===== src/rtl/interrupt_exception_sequencer.sv =====
// CPU-side exception entry: waits for an instruction boundary, stacks PC/CCR (and EXR in
// mode 2), fetches the vector, then pulses the PC/SP/mask loads and the interrupt acknowledge.
//
//   state     | meaning
//   ----------+-----------------------------------------------------------
//   IDLE      | waiting for interrupt_request together with insn_boundary
//   PUSH_PC   | longword write {ccr, pc} at sp-4
//   PUSH_EXR  | longword write {24'h0, exr} at sp-8 (mode 2 only)
//   FETCH     | vector-table read at vector*4
//   DONE      | one-cycle load/acknowledge pulses, then back to IDLE
module interrupt_exception_sequencer #(
  parameter int ADDR_W = 24,
  parameter int DATA_W = 32
) (
  input  logic              clk,
  input  logic              rst,
  input  logic              interrupt_request,
  input  logic [7:0]        vector_number,
  input  logic [2:0]        req_level,
  input  logic              INTM0,
  input  logic              INTM1,
  input  logic              insn_boundary,
  input  logic [ADDR_W-1:0] cpu_pc,
  input  logic [7:0]        cpu_ccr,
  input  logic [7:0]        cpu_exr,
  input  logic [31:0]       cpu_sp,
  output logic              bus_req,
  output logic              bus_we,
  output logic [ADDR_W-1:0] bus_addr,
  output logic [DATA_W-1:0] bus_wdata,
  input  logic              bus_ack,
  input  logic [DATA_W-1:0] bus_rdata,
  output logic              busy,
  output logic              pc_load,
  output logic [ADDR_W-1:0] new_pc,
  output logic              sp_load,
  output logic [31:0]       new_sp,
  output logic              ccr_i_set,
  output logic              exr_load,
  output logic [7:0]        new_exr,
  output logic              int_ack,
  output logic [7:0]        ack_vector
);

  localparam logic [7:0] NMI_VECTOR = 8'h07;

  typedef enum logic [2:0] {
    S_IDLE,
    S_PUSH_PC,
    S_PUSH_EXR,
    S_FETCH,
    S_DONE
  } state_t;

  state_t state_q, state_d;

  logic [7:0]        vector_q, vector_d;
  logic [2:0]        level_q, level_d;
  logic [ADDR_W-1:0] pc_q, pc_d;
  logic [7:0]        ccr_q, ccr_d;
  logic [7:0]        exr_q, exr_d;
  logic [31:0]       sp_q, sp_d;
  logic              mode2_q, mode2_d;

  logic [ADDR_W-1:0] new_pc_q, new_pc_d;
  logic [31:0]       new_sp_q, new_sp_d;
  logic [7:0]        new_exr_q, new_exr_d;
  logic [7:0]        ack_vector_q, ack_vector_d;

  logic [31:0] sp_m4;
  logic [31:0] sp_m8;
  logic        unused_rdata_hi;

  // Stack arithmetic wraps modulo 2^32; the bus only sees the low ADDR_W bits.
  assign sp_m4 = sp_q - 32'd4;
  assign sp_m8 = sp_q - 32'd8;

  // Only the low ADDR_W bits of a vector-table entry form the PC.
  assign unused_rdata_hi = ^bus_rdata[DATA_W-1:ADDR_W];

  always_comb begin
    state_d      = state_q;
    vector_d     = vector_q;
    level_d      = level_q;
    pc_d         = pc_q;
    ccr_d        = ccr_q;
    exr_d        = exr_q;
    sp_d         = sp_q;
    mode2_d      = mode2_q;
    new_pc_d     = new_pc_q;
    new_sp_d     = new_sp_q;
    new_exr_d    = new_exr_q;
    ack_vector_d = ack_vector_q;

    bus_req   = 1'b0;
    bus_we    = 1'b0;
    bus_addr  = '0;
    bus_wdata = '0;
    pc_load   = 1'b0;
    sp_load   = 1'b0;
    ccr_i_set = 1'b0;
    exr_load  = 1'b0;
    int_ack   = 1'b0;

    case (state_q)
      S_IDLE: begin
        if (interrupt_request && insn_boundary) begin
          vector_d = vector_number;
          level_d  = (vector_number == NMI_VECTOR) ? 3'd7 : req_level;
          pc_d     = cpu_pc;
          ccr_d    = cpu_ccr;
          exr_d    = cpu_exr;
          sp_d     = cpu_sp;
          mode2_d  = INTM1 & ~INTM0;
          state_d  = S_PUSH_PC;
        end
      end

      S_PUSH_PC: begin
        bus_req   = 1'b1;
        bus_we    = 1'b1;
        bus_addr  = sp_m4[ADDR_W-1:0];
        bus_wdata = DATA_W'({ccr_q, pc_q});
        if (bus_ack) begin
          state_d = mode2_q ? S_PUSH_EXR : S_FETCH;
        end
      end

      S_PUSH_EXR: begin
        bus_req   = 1'b1;
        bus_we    = 1'b1;
        bus_addr  = sp_m8[ADDR_W-1:0];
        bus_wdata = DATA_W'(exr_q);
        if (bus_ack) begin
          state_d = S_FETCH;
        end
      end

      S_FETCH: begin
        bus_req  = 1'b1;
        bus_we   = 1'b0;
        bus_addr = ADDR_W'({vector_q, 2'b00});
        // All results are registered here so they are already stable during DONE.
        if (bus_ack) begin
          new_pc_d     = bus_rdata[ADDR_W-1:0];
          new_sp_d     = mode2_q ? sp_m8 : sp_m4;
          new_exr_d    = {1'b0, exr_q[6:3], level_q};
          ack_vector_d = vector_q;
          state_d      = S_DONE;
        end
      end

      S_DONE: begin
        pc_load   = 1'b1;
        sp_load   = 1'b1;
        ccr_i_set = 1'b1;
        exr_load  = mode2_q;
        int_ack   = 1'b1;
        state_d   = S_IDLE;
      end

      default: begin
        state_d = S_IDLE;
      end
    endcase
  end

  always_ff @(posedge clk) begin
    if (rst) begin
      state_q      <= S_IDLE;
      vector_q     <= '0;
      level_q      <= '0;
      pc_q         <= '0;
      ccr_q        <= '0;
      exr_q        <= '0;
      sp_q         <= '0;
      mode2_q      <= 1'b0;
      new_pc_q     <= '0;
      new_sp_q     <= '0;
      new_exr_q    <= '0;
      ack_vector_q <= '0;
    end else begin
      state_q      <= state_d;
      vector_q     <= vector_d;
      level_q      <= level_d;
      pc_q         <= pc_d;
      ccr_q        <= ccr_d;
      exr_q        <= exr_d;
      sp_q         <= sp_d;
      mode2_q      <= mode2_d;
      new_pc_q     <= new_pc_d;
      new_sp_q     <= new_sp_d;
      new_exr_q    <= new_exr_d;
      ack_vector_q <= ack_vector_d;
    end
  end

  assign busy       = (state_q != S_IDLE);
  assign new_pc     = new_pc_q;
  assign new_sp     = new_sp_q;
  assign new_exr    = new_exr_q;
  assign ack_vector = ack_vector_q;

endmodule


===== config.mk =====
export PLATFORM = asap7
export DESIGN_NAME = interrupt_exception_sequencer
export DESIGN_NICKNAME = d
export VERILOG_FILES = /design/src/rtl/interrupt_exception_sequencer.sv
export SDC_FILE = /design/constraint.sdc
export NUM_CORES = 1
export LEC_CHECK = 0
export BUFFER_PORTS_ARGS = -buffer_cell BUFx2_ASAP7_75t_R
export CORE_UTILIZATION = 25
export CORNER = BC
export CTS_CLUSTER_DIAMETER = 50
export DETAILED_ROUTE_END_ITERATION = 10
export PLACE_DENSITY = 0.45
export SETUP_SLACK_MARGIN = 30.0
export SYNTH_ARGS = -nofsm -noshare
export SYNTH_HDL_FRONTEND = slang
export SYNTH_SLANG_ARGS = --single-unit

===== constraint.sdc =====
# times in ps, capacitances in fF
create_clock -name clk -period 190 [get_ports clk]
set_input_delay 19 -clock clk [delete_from_list [all_inputs] [get_ports clk]]
set_output_delay 19 -clock clk [all_outputs]
set_load 2 [all_outputs]

# After elaboration in Yosys (flattened, before gate mapping)
# Index checks and enable logic that the tools add are counted.
[op_classes]
addsub = 2
eq_ne = 9
muxes = 14
n_bitwise = 2
reduce_logical = 8
[op_table]
columns = ["operator", "count"]
rows = [
  ["one-hot mux 24 bit (3 select lines)", 1],
  ["one-hot mux 32 bit (2 select lines)", 1],
  ["two-way mux 32 bit", 1],
  ["subtractor 32 x 3 -> 32 bit, second input constant", 1],
  ["subtractor 32 x 4 -> 32 bit, second input constant", 1],
  ["two-way mux 3 bit", 5],
  ["one-hot mux 3 bit (4 select lines)", 1],
  ["equality test 8 x 3 -> 1 bit, second input constant", 1],
  ["!= test 2 bit, second input constant", 4],
  ["equality test 3 x 2 -> 1 bit, second input constant", 2],
  ["two-way mux 1 bit", 5],
  ["AND reduction 2 bit", 2],
  ["AND reduction 4 bit", 1],
  ["equality test 3 x 1 -> 1 bit, second input constant", 1],
  ["equality test 3 bit, second input constant", 1],
  ["zero test 3 bit", 1],
  ["nonzero test 3 bit", 1],
  ["OR reduction 3 bit", 1],
  ["OR reduction 2 bit", 1],
  ["bitwise AND 1 bit", 1],
  ["logical AND 1 bit", 1],
  ["NOT 1 bit", 1],
]
[word_totals]
register_bits = 158
in_bits = 122
output_inout_bits = 136
elab_cells = 47

# Depth between registers and ports, before layout
# Gate-level depths: netlist (run 1).
[depth]
ltp_word = 3
depth_mapped = 7
mapped_depth_nobuf = 5

# Worst setup path before layout (run 1)
# Ideal clock, no wire load.
[synth_timing]
path_type = "flip-flop to output port"
start = "register sp_q[6]"
end = "output port bus_addr[18]"
t_arrival_ps = 199.3
required_ps = 171.0
path_slack_ps = -28.3
stages_incl_launch_ff = 8
path_buffers = 2
path_cell_list = "DFFHQNx1 -> BUFx4f -> AND4x2 -> BUFx4f -> AND3x2 -> AND2x2 -> XNOR2x2 -> AO32x1"
[synth_via]
elab_chain_len = 2
word_cells_on_any_way = 3
cone_classes = "add/sub: 2; mux: 1"
[synth_rtl]
columns = ["item", "line", "text"]
rows = [
  ["start: declaration", "62", "logic [31:0] sp_q, sp_d;"],
  ["start signal: assignment", "189", "sp_q <= sp_d;"],
  ["subtractor 32 x 4 -> 32 bit or subtractor 32 x 3 -> 32 bit (tied branches)", "76, 75", ""],
  ["one-hot mux 24 bit (3 select lines) (*)", "105", "case (state_q)"],
  ["end: declaration", "29", "output logic [ADDR_W-1:0] bus_addr,"],
]
# Every way passes the cells marked *; elsewhere a longest branch is shown, timed or not.

# Final worst setup path (run 1)
[layout_timing]
start = "register sp_q[11]"
end = "output port bus_addr[23]"
# Same word-level chain as after synthesis.

==> run_results.csv, run 1 <==
group,metric,value,unit
status,status,"finished with violations",
status,violations,"setup timing",
setup_path,end_kind,"output port",
floorplan,coreArea,470,um2
placement,place_hpwl,2840,um
setup_path,critPathKind,"flip-flop to output port",
floorplan,die_area,568,um2
power,ir_drop,13.8,mV
detailed_routing,drtPass1Iterations,4,
detailed_routing,ant_nets,0,
timing,rsz0062_at_grt,"yes",
setup_path,rr_endpoint,"new_sp[25]$_SDFFE_PP0P_",
power,totalPowerFinal,4480,uW
synthesis,synth-seq-cells,158,
synthesis,ys_warn_count,1,
detailed_routing,routed_wirelength,4050,um
timing,fmax,3650,MHz
global_routing,grt_max_degree,69,
timing,finClkSkew,5.02,ps
placement,gp_congestion,0.548,
timing,worstMarginPinSlew,75.4,ps
setup_path,path_max_fanout,7,
synthesis,synth_top_cell_by_area,"DFFHQNx1",
synthesis,yosysSeqAreaShare,38.7,%
synthesis,synthCells,920,
timing,finalCriticalPeriod,274,ps
global_routing,track_usage,8.62,%
synthesis,synth_common_cells,"DFFHQNx1, OA211x2, INVx1",
global_routing,grt_pass1_wl,5950,um
floorplan,pin_count,258,
timing,period_share,144,%
global_routing,grt_pass1_vias,10818,
worst_hold_path,hold_depth,5,
setup_path,worstPathRequired,171,ps
detailed_routing,drt-initial-drc-count,188,
floorplan,die_w,23.8,um
timing,holdWs,4.11,ps
floorplan,start_util,25.4,%
setup_path,arrival,255,ps
setup_path,cp-start-kind,"flip-flop",
synthesis,syn_avg_cell_area,0.130,um2
flow_run,drv_cap,0,
synthesis,ys.flop_type,"DFFHQNx1",
cts,cts_sinks,158,
worst_hold_path,hold_class,"input pin to flip-flop",
timing,fin_ws,-83.9,ps
finish,nets,1722,
finish,antenna_cells,0,
synthesis,async_reset_ff_share,0,%
setup_path,reg2reg_depth,10,
worst_hold_path,holdPathEnd,"mode2_q$_SDFFE_PP0P_",
worst_hold_path,min-delay-start,"INTM0",
cts,cts-root-buf,"BUFx8",
synthesis,ys_types,39,
global_routing,overflow,0,
detailed_routing,avgViaCountPerCell,6.34,
cts,cts_tree,"built",
floorplan,row_count,80,
cts,path_clk_slew,11,ps
cts,cts_made_buffers,17,
finish,area_growth,66.3,%
synthesis,syn_area,119,um2
power,power_leakage,0.155,uW
timing,drv_slew,0,
detailed_routing,route.detailed.drc,0,
detailed_routing,vias,11249,
floorplan,die_h,23.8,um
cts,cts_max_path_buffers,2,
synthesis,synth_top_area_share,38.7,%
power,power-per-cell-area,22600,nW/um2
timing,relSlewSlack,76.5,%
setup_path,rr_startpoint,"state_q[0]$_SDFFE_PP0P_",
placement,port-buffer-count,248,
timing,hold_viol,0,
setup_path,r2r_slack,-34,ps
cts,clock_latency,63,ps
detailed_routing,wl_per_cell,2.29,um
synthesis,synth.area.top_cells,"DFFHQNx1, OA211x2, NAND2x1",
cts,h-tree-depth,4,
finish,drive_gt1_share,72.2,%
timing,setup_viol,194,
synthesis,yosysMostFrequentCell,"DFFHQNx1",
synthesis,syn_nets,1042,
final cells by class:
class | count | area (um2)
Tap cell | 160 | 4.67
Clock inverter | 9 | 1.62
Tie cell | 1 | 0.0437
Fill cell | 2322 | 272
Inverter | 107 | 4.86
Clock buffer | 23 | 6.79
Multi-Input combinational cell | 570 | 66.3
Timing Repair Buffer | 745 | 67.6
Sequential cell | 158 | 46.2
what timing repair did:
item                       in CTS  in global routing
pin swaps                      44                 26
hold endpoints to repair      119                  0
hold buffers                  284                  0
setup buffers                  45                 13
cloned                         19                  0
gates resized for setup       231                 39
setup endpoints to repair     220                220
layout by cell type, fill, tap and decap left out, types with 5 or more instances in the layout:
| cell | synthesis | routed |
|---|---|---|
| NAND2x2 | 0 | 6 |
| OR2x2 | 61 | 61 |
| AND5x1 | 10 | 5 |
| AO32x1 | 8 | 8 |
| BUFx12f | 0 | 20 |
| AO21x1 | 23 | 23 |
| NAND2x1 | 86 | 80 |
| AND3x1 | 28 | 20 |
| OA211x2 | 141 | 141 |
| AND4x1 | 20 | 17 |
| NOR2x1 | 32 | 6 |
| OA21x2 | 29 | 29 |
| AND2x2 | 26 | 16 |
| AND2x4 | 0 | 10 |
| AND3x4 | 0 | 8 |
| BUFx3 | 4 | 153 |
| AND5x2 | 3 | 9 |
| AOI21x1 | 10 | 10 |
| INVx1 | 106 | 101 |
| OR3x1 | 10 | 8 |
| BUFx16f | 0 | 16 |
| AND4x2 | 10 | 14 |
| NOR2x2 | 0 | 26 |
| DFFHQNx1 | 158 | 146 |
| BUFx4f | 6 | 8 |
| BUFx6f | 4 | 95 |
| BUFx2 | 72 | 470 |
| DFFHQNx2 | 0 | 12 |
| XNOR2x2 | 35 | 35 |
| OAI22x1 | 10 | 10 |
power by group:
part	switching (uW)	total (uW)	internal [uW]	leakage (uW)
Combinational	539	1360	817	0.121
Clock	639	1710	1070	0.00765
Sequential	62.3	1410	1350	0.0264
Total	1240	4480	3240	0.155
state kept, by name, indices dropped and copies added (netlist names):
register	flops
new_pc	24
state_q	3
level_q	3
exr_q	8
ack_vector	8
mode2_q	1
new_sp	32
sp_q	32
vector_q	8
new_exr	7
ccr_q	8
pc_q	24
metal layers:
| layer | routed length (um) | global-route usage (%) | vias to the layer above |
|---|---|---|---|
| M4 | 252 | 2.40 | 179 |
| M2 | 1640 | 19.1 | 6050 |
| M5 | 178 | 2.96 | 0 |
| M3 | 1980 | 17.6 | 498 |
| M7 | 0 | 0 | - |
| M1 | - | - | 4522 |
| M6 | 0 | 0 | 0 |
worst max path at each step:
stage / from / to / slack [ps] / cells after the start
floorplan: sp_q[4]$_SDFFE_PP0P_ / bus_addr[18] / -18 / 7
global placement: sp_q[3]$_SDFFE_PP0P_ / new_sp[31]$_SDFFE_PP0P_ / -31 / 6
detailed placement: sp_q[3]$_SDFFE_PP0P_ / new_sp[31]$_SDFFE_PP0P_ / -34 / 6
CTS: sp_q[9]$_SDFFE_PP0P_ / bus_addr[16] / -89 / 6
global route: sp_q[11]$_SDFFE_PP0P_ / bus_addr[23] / -94 / 7
finish: sp_q[11]$_SDFFE_PP0P_ / bus_addr[23] / -84 / 7
logic make-up after synthesis:
kind of cell	synth area share [%]
compound gates	23.5
xor+xnor	4.99
simple gates	23.1
buf+inv	9.71
flops	38.7
other cells	0.0367
worst max-delay path, cell delays in order, from the launching register on:
cell	delay, ps
DFFHQNx1	44
AND4x2	39
BUFx6f	17
AND4x2	27
AO21x1	16
AND3x1	17
OR2x2	17
BUFx6f	13
through the flow:
stage	utilization, %	setup WS (ps)	cells	TNS (ps)	area, um2
after floorplan	-	-18.5	920	-263	124
after global placement	32.1	-30.8	1380	-736	151
after detailed placement	32.1	-33.5	1380	-795	151
after CTS	41.5	-89.5	1760	-4770	195
after global routing	42.1	-93.7	1773	-7140	198
final	42.1	-83.9	1773	-5589	198
Note: power is estimated with default switching activity, not from simulation.
==> run 2, diff against run 1 <==
--- a/config.mk
+++ b/config.mk
@@ -7,2 +7,3 @@
 export LEC_CHECK = 0
+export ABC_AREA = 1
 export BUFFER_PORTS_ARGS = -buffer_cell BUFx2_ASAP7_75t_R
--- a/constraint.sdc
+++ b/constraint.sdc
@@ -4,2 +4,2 @@
 set_output_delay 19 -clock clk [all_outputs]
-set_load 2 [all_outputs]
+set_load 10 [all_outputs]
==> run 2 against run 1 <==
  * The run still ends with setup timing unresolved
  * Maximum frequency decreased by 2.9%
  * Combinational power increased to 3.9 times the previous value
  * Non-clock buffer count increased by 13
  * Largest cell class unchanged
  * Utilization increased by 1.4 points
  * Sequential share of layout area decreased by 1.4 points
==> run_results.csv, run 2 <==
group,metric,value,unit
placement,port-buffer-count,248,
placement,place_hpwl,2820,um
detailed_routing,ant_nets,0,
synthesis,yosysSeqAreaShare,37.7,%
placement,gp_congestion,0.546,
cts,clock_latency,63,ps
synthesis,syn_area,122,um2
global_routing,track_usage,8.91,%
detailed_routing,dr_wl_m4,256,um
global_routing,grt_pass1_wl,6280,um
finish,layout_commonest_cell,"BUFx2",
timing,worstMarginPinSlew,73.2,ps
detailed_routing,routed_wirelength,4280,um
cts,path_clk_slew,11,ps
finish,area_growth,71.9,%
floorplan,pin_count,258,
synthesis,synth_top_area_share,37.7,%
synthesis,ys_types,37,
detailed_routing,route.detailed.drc,0,
cts,cts_made_buffers,17,
global_routing,overflow,0,
timing,drv_slew,0,
detailed_routing,avgViaCountPerCell,6.20,
synthesis,async_reset_ff_share,0,%
detailed_routing,drt-m2-wl,1800,um
floorplan,die_area,581,um2
power,totalPowerFinal,9050,uW
synthesis,yosysMostFrequentCell,"OA21x2",
timing,relSlewSlack,77.1,%
status,violations,"setup timing",
synthesis,ys.flop_type,"DFFHQNx1",
cts,cts_tree,"built",
synthesis,ys_warn_count,1,
placement,dp_cells,1464,
global_routing,grt_pass1_vias,11065,
setup_path,cp-start-kind,"flip-flop",
timing,finClkSkew,6.33,ps
finish,nets,1814,
finish,multi_input_area,68.6,um2
synthesis,synth-seq-cells,158,
worst_hold_path,hold_class,"input pin to flip-flop",
timing,rsz0062_at_grt,"yes",
floorplan,die_w,24.1,um
detailed_routing,drt-initial-drc-count,111,
timing,finalCriticalPeriod,282,ps
synthesis,synth_top_cell_by_area,"DFFHQNx1",
timing,setup_viol,215,
detailed_routing,highest_layer,"M5",
setup_path,worstPathRequired,171,ps
power,power-per-cell-area,43100,nW/um2
setup_path,path_max_fanout,6,
floorplan,die_h,24.1,um
cts,cts_sinks,158,
finish,num-fill-cells,2363,
setup_path,end_kind,"output port",
power,power_leakage,0.164,uW
timing,hold_viol,0,
timing,fmax,3550,MHz
detailed_routing,vias,11567,
finish,antenna_cells,0,
floorplan,row_count,81,
cts,cts_max_path_buffers,2,
setup_path,rr_startpoint,"state_q[0]$_SDFFE_PP0P_",
worst_hold_path,hold_depth,4,
synthesis,synth.area.top_cells,"DFFHQNx1, OA21x2, NAND2x1",
power,ir_drop,17.4,mV
timing,period_share,148,%
setup_path,reg2reg_depth,11,
flow_run,drv_cap,0,
setup_path,crit_path_start,"sp_q[3]$_SDFFE_PP0P_",
setup_path,arrival,263,ps
detailed_routing,drtPass1Iterations,4,
detailed_routing,wl_per_cell,2.29,um
finish,fin_cells,1866,
status,status,"finished with violations",
floorplan,coreArea,483,um2
placement,place_ws,-37.6,ps
synthesis,synthCells,979,
finish,ff_latch_area,46.1,um2
global_routing,grt_max_degree,43,
detailed_routing,dr_wl_m3,2010,um
setup_path,critPathKind,"flip-flop to output port",
worst_hold_path,min-delay-start,"req_level[0]",
finish,layout_common_cells,"BUFx2, OA21x2, BUFx3",
synthesis,synth_common_cells,"OA21x2, DFFHQNx1, INVx1",
cts,h-tree-depth,4,
floorplan,start_util,25.3,%
timing,fin_ws,-92.0,ps
synthesis,syn_avg_cell_area,0.125,um2
finish,drive_gt1_share,68.5,%
cts,cts-root-buf,"BUFx8",
synthesis,syn_nets,1101,
finish,fin_util,43.5,%
-- run 2: cell count changes after synthesis, moves of 30 or more --
| cell | delta |
|---|---|
| OA211x2 | -98 |
| XNOR2x2 | -33 |
| INVx1 | +30 |
| NOR2x1 | +46 |
| OA21x2 | +158 |
| OR2x2 | -59 |
-- run 2: kinds of logic after synthesis --
family | Yosys count | share of synthesized area [%]
and+or+nand+nor | 231 | 18.0
buffers and inverters | 211 | 9.39
AOI/OAI and AO/OA | 346 | 30.7
DFF | 158 | 37.7
other | 1 | 0.0358
xor gates and xnor gates | 32 | 4.22
-- run 2: cell type report --
type	count	area share [%]
clock inverters	5	0.347
tie cells	1	0.0208
repair buffers	758	35.2
flip-flops and latches	158	21.9
inverters	142	3.32
multi-input cells	609	32.7
clock buffers	26	3.96
repair inverters	5	0.319
well taps	162	2.25
-- run 2: per-layer routing --
layer	vias to the layer above	track usage, %
M1	4632	-
M7	-	0
M4	179	2.93
M5	0	3.25
M2	6236	20.1
M3	520	17.4
M6	0	0
-- run 2: path summary, 6_finish.rpt --
kind	slack, ps	endpoint
setup / recovery	-92	bus_addr[8]
hold / removal	5	level_q[0]$_SDFFE_PP0P_
setup reg to reg	-23	pc_q[13]$_SDFFE_PP0P_
hold reg to reg	43	new_sp[9]$_SDFFE_PP0P_
-- run 2: critical path, cell delays in order, from the launching register on --
cell	delay, ps
DFFHQNx2	46
NAND2x2	13
NOR2x2	19
NAND2x2	24
BUFx6f	17
NOR2x2	11
XOR2x2	28
AO221x2	22
BUFx6f	16
-- run 2: what timing repair did --
action | 4_1_cts | 5_1_grt
resized for setup | 339 | 90
gates cloned | 24 | 3
setup buffers | 38 | 14
hold buffers | 286 | 6
endpoints found under the hold margin | 109 | 6
endpoints found under the setup margin | 229 | 254
pin swaps | 65 | 43
-- run 2: report_power, final --
| part | switching (uW) | total (uW) | internal (uW) |
|---|---|---|---|
| Sequential | 146 | 1760 | 1620 |
| Clock | 624 | 1920 | 1290 |
| Combinational | 2740 | 5370 | 2630 |
| Total | 3510 | 9050 | 5540 |
-- run 2: through the flow --
stage / area, um2 / TNS [ps] / hold slack (ps)
after floorplan: 129 / -724 / 21.6
after global placement: 157 / -687 / 36.1
after detailed placement: 157 / -724 / 36.1
after CTS: 205 / -4528 / 0.0703
after global routing: 210 / -7231 / 2.08
final: 210 / -5714 / 4.74
==> run 3, diff against run 2 <==
- SKIP_LAST_GASP: not set -> 1
==> run 3 against run 2 <==
  * The run still ends with setup timing unresolved
  * Critical endpoint unchanged
  * Non-clock buffer count did not move
  * Die area did not move
  * Clock power barely moved
==> run_results.csv, run 3 (synthesis gave the netlist of run 2 again) <==
group,metric,value,unit
status,status,"finished with violations",
status,violations,"setup timing",
finish,layout_commonest_cell,"BUFx2",
detailed_routing,avgViaCountPerCell,6.22,
timing,worstMarginPinSlew,71.4,ps
floorplan,die_w,24.1,um
power,power_leakage,0.163,uW
global_routing,grt_max_degree,43,
global_routing,grt_pass1_wl,6260,um
timing,period_share,148,%
timing,relSlewSlack,77.7,%
setup_path,arrival,262,ps
detailed_routing,dr_wl_m4,265,um
floorplan,die_h,24.1,um
setup_path,path_max_fanout,6,
cts,clock_latency,63,ps
setup_path,path_cells,"NAND2x2 -> NOR2x2 -> NAND2x2 -> BUFx6f -> NOR2x2 -> XOR2x2 -> AO221x2 -> BUFx6f",
detailed_routing,route.detailed.drc,0,
detailed_routing,wl_per_cell,2.30,um
floorplan,row_count,81,
worst_hold_path,hold_class,"input pin to flip-flop",
finish,multi_input_area,68.6,um2
floorplan,start_util,25.3,%
finish,layout_common_cells,"BUFx2, OA21x2, BUFx3",
timing,finClkSkew,6.24,ps
timing,hold_viol,0,
cts,cts_sinks,158,
setup_path,critPathKind,"flip-flop to output port",
detailed_routing,drtPass1Iterations,4,
cts,cts_tree,"built",
floorplan,pin_count,258,
setup_path,cpPeakStageDelay,46,ps
setup_path,crit_buf_inv,2,
global_routing,overflow,0,
setup_path,cp_top_family,"simple AND/OR/NAND/NOR gates",
setup_path,cp-start-kind,"flip-flop",
cts,cts_max_path_buffers,2,
cts,cts_made_buffers,17,
timing,fmax,3560,MHz
timing,setup_viol,212,
power,totalPowerFinal,9050,uW
power,power-per-cell-area,43100,nW/um2
floorplan,die_area,581,um2
setup_path,crit_path_top_delay_cell,"DFFHQNx2",
floorplan,coreArea,483,um2
detailed_routing,drt-m2-wl,1790,um
finish,ff_latch_area,46.1,um2
setup_path,worstPathRequired,171,ps
finish,fin_util,43.5,%
global_routing,grt_pass1_vias,11042,
placement,place_ws,-37.6,ps
placement,gp_congestion,0.546,
timing,rsz0062_at_grt,"yes",
placement,place_hpwl,2820,um
cts,cts-root-buf,"BUFx8",
detailed_routing,ant_nets,0,
flow_run,drv_cap,0,
finish,num-fill-cells,2368,
detailed_routing,routed_wirelength,4290,um
cts,path_clk_slew,11,ps
timing,fin_ws,-91.0,ps
detailed_routing,dr_wl_m3,2020,um
finish,antenna_cells,0,
global_routing,track_usage,8.89,%
cts,h-tree-depth,4,
detailed_routing,drt-initial-drc-count,133,
placement,port-buffer-count,248,
timing,drv_slew,0,
timing,holdWs,5.02,ps
timing,finalCriticalPeriod,281,ps
power,ir_drop,17.3,mV
finish,area_growth,71.9,%
detailed_routing,vias,11606,
finish,drive_gt1_share,68.4,%
finish,nets,1814,
setup_path,end_kind,"output port",
[run 3: cell types whose count changed in the layout (fill, tap and decap cells not counted)]
cell	previous run	this run
BUFx12f	46	45
BUFx4f	9	10
CKINVDCx8	0	1
INVx8	7	6
NAND2x1	86	87
NAND2x2	18	17
[run 3: power breakdown]
| part | internal (uW) | switching [uW] |
|---|---|---|
| registers | 1620 | 147 |
| clock network | 1290 | 625 |
| logic | 2630 | 2740 |
[run 3: area by class of cell]
class	instances	share of cell area (%)
flip-flops and latches	158	21.9
clock buffers	26	3.96
clock inverters	5	0.347
well taps	162	2.25
multi-input cells	609	32.6
repair buffers	758	35.1
repair inverters	5	0.402
inverters	142	3.32
tie cells	1	0.0208
[run 3: final timing paths]
| path | from | endpoint | slack, ps | cells after the start |
|---|---|---|---|---|
| setup / recovery | sp_q[3]$_SDFFE_PP0P_ | bus_addr[8] | -91 | 8 |
| hold / removal | req_level[0] | level_q[0]$_SDFFE_PP0P_ | 5 | 4 |
| setup reg to reg | state_q[0]$_SDFFE_PP0P_ | pc_q[13]$_SDFFE_PP0P_ | -24 | 11 |
| hold reg to reg | new_sp[8]$_SDFFE_PP0P_ | new_sp[8]$_SDFFE_PP0P_ | 43 | 1 |
[run 3: tightest hold or removal path, cell delays in order]
cell	delay (ps)
BUFx2	11
BUFx2	12
OR4x1	11
OA21x2	14
[run 3: layer usage]
metal,share of wire [%],track usage [%],up-vias
M7,0,0,-
M6,0,0,0
M5,5.1,3.27,0
M4,6.2,2.92,177
M3,47,17.4,521
M2,42,20.0,6276
M1,-,-,4632
[run 3: per-stage QoR]
step	TNS, ps	cell area (um2)	cells
2_1_floorplan	-724	129	979
3_3_place_gp	-687	157	1464
3_5_place_dp	-724	157	1464
4_1_cts	-4625	205	1843
5_1_grt	-7269	210	1866
6_report	-5784	210	1866
[run 3: repair_timing]
item | CTS | global route
resized for setup | 326 | 98
hold buffers | 286 | 6
pin swaps | 59 | 42
setup buffers | 38 | 14
cloned | 24 | 3
setup endpoints to repair | 229 | 254
hold endpoints to repair | 109 | 6
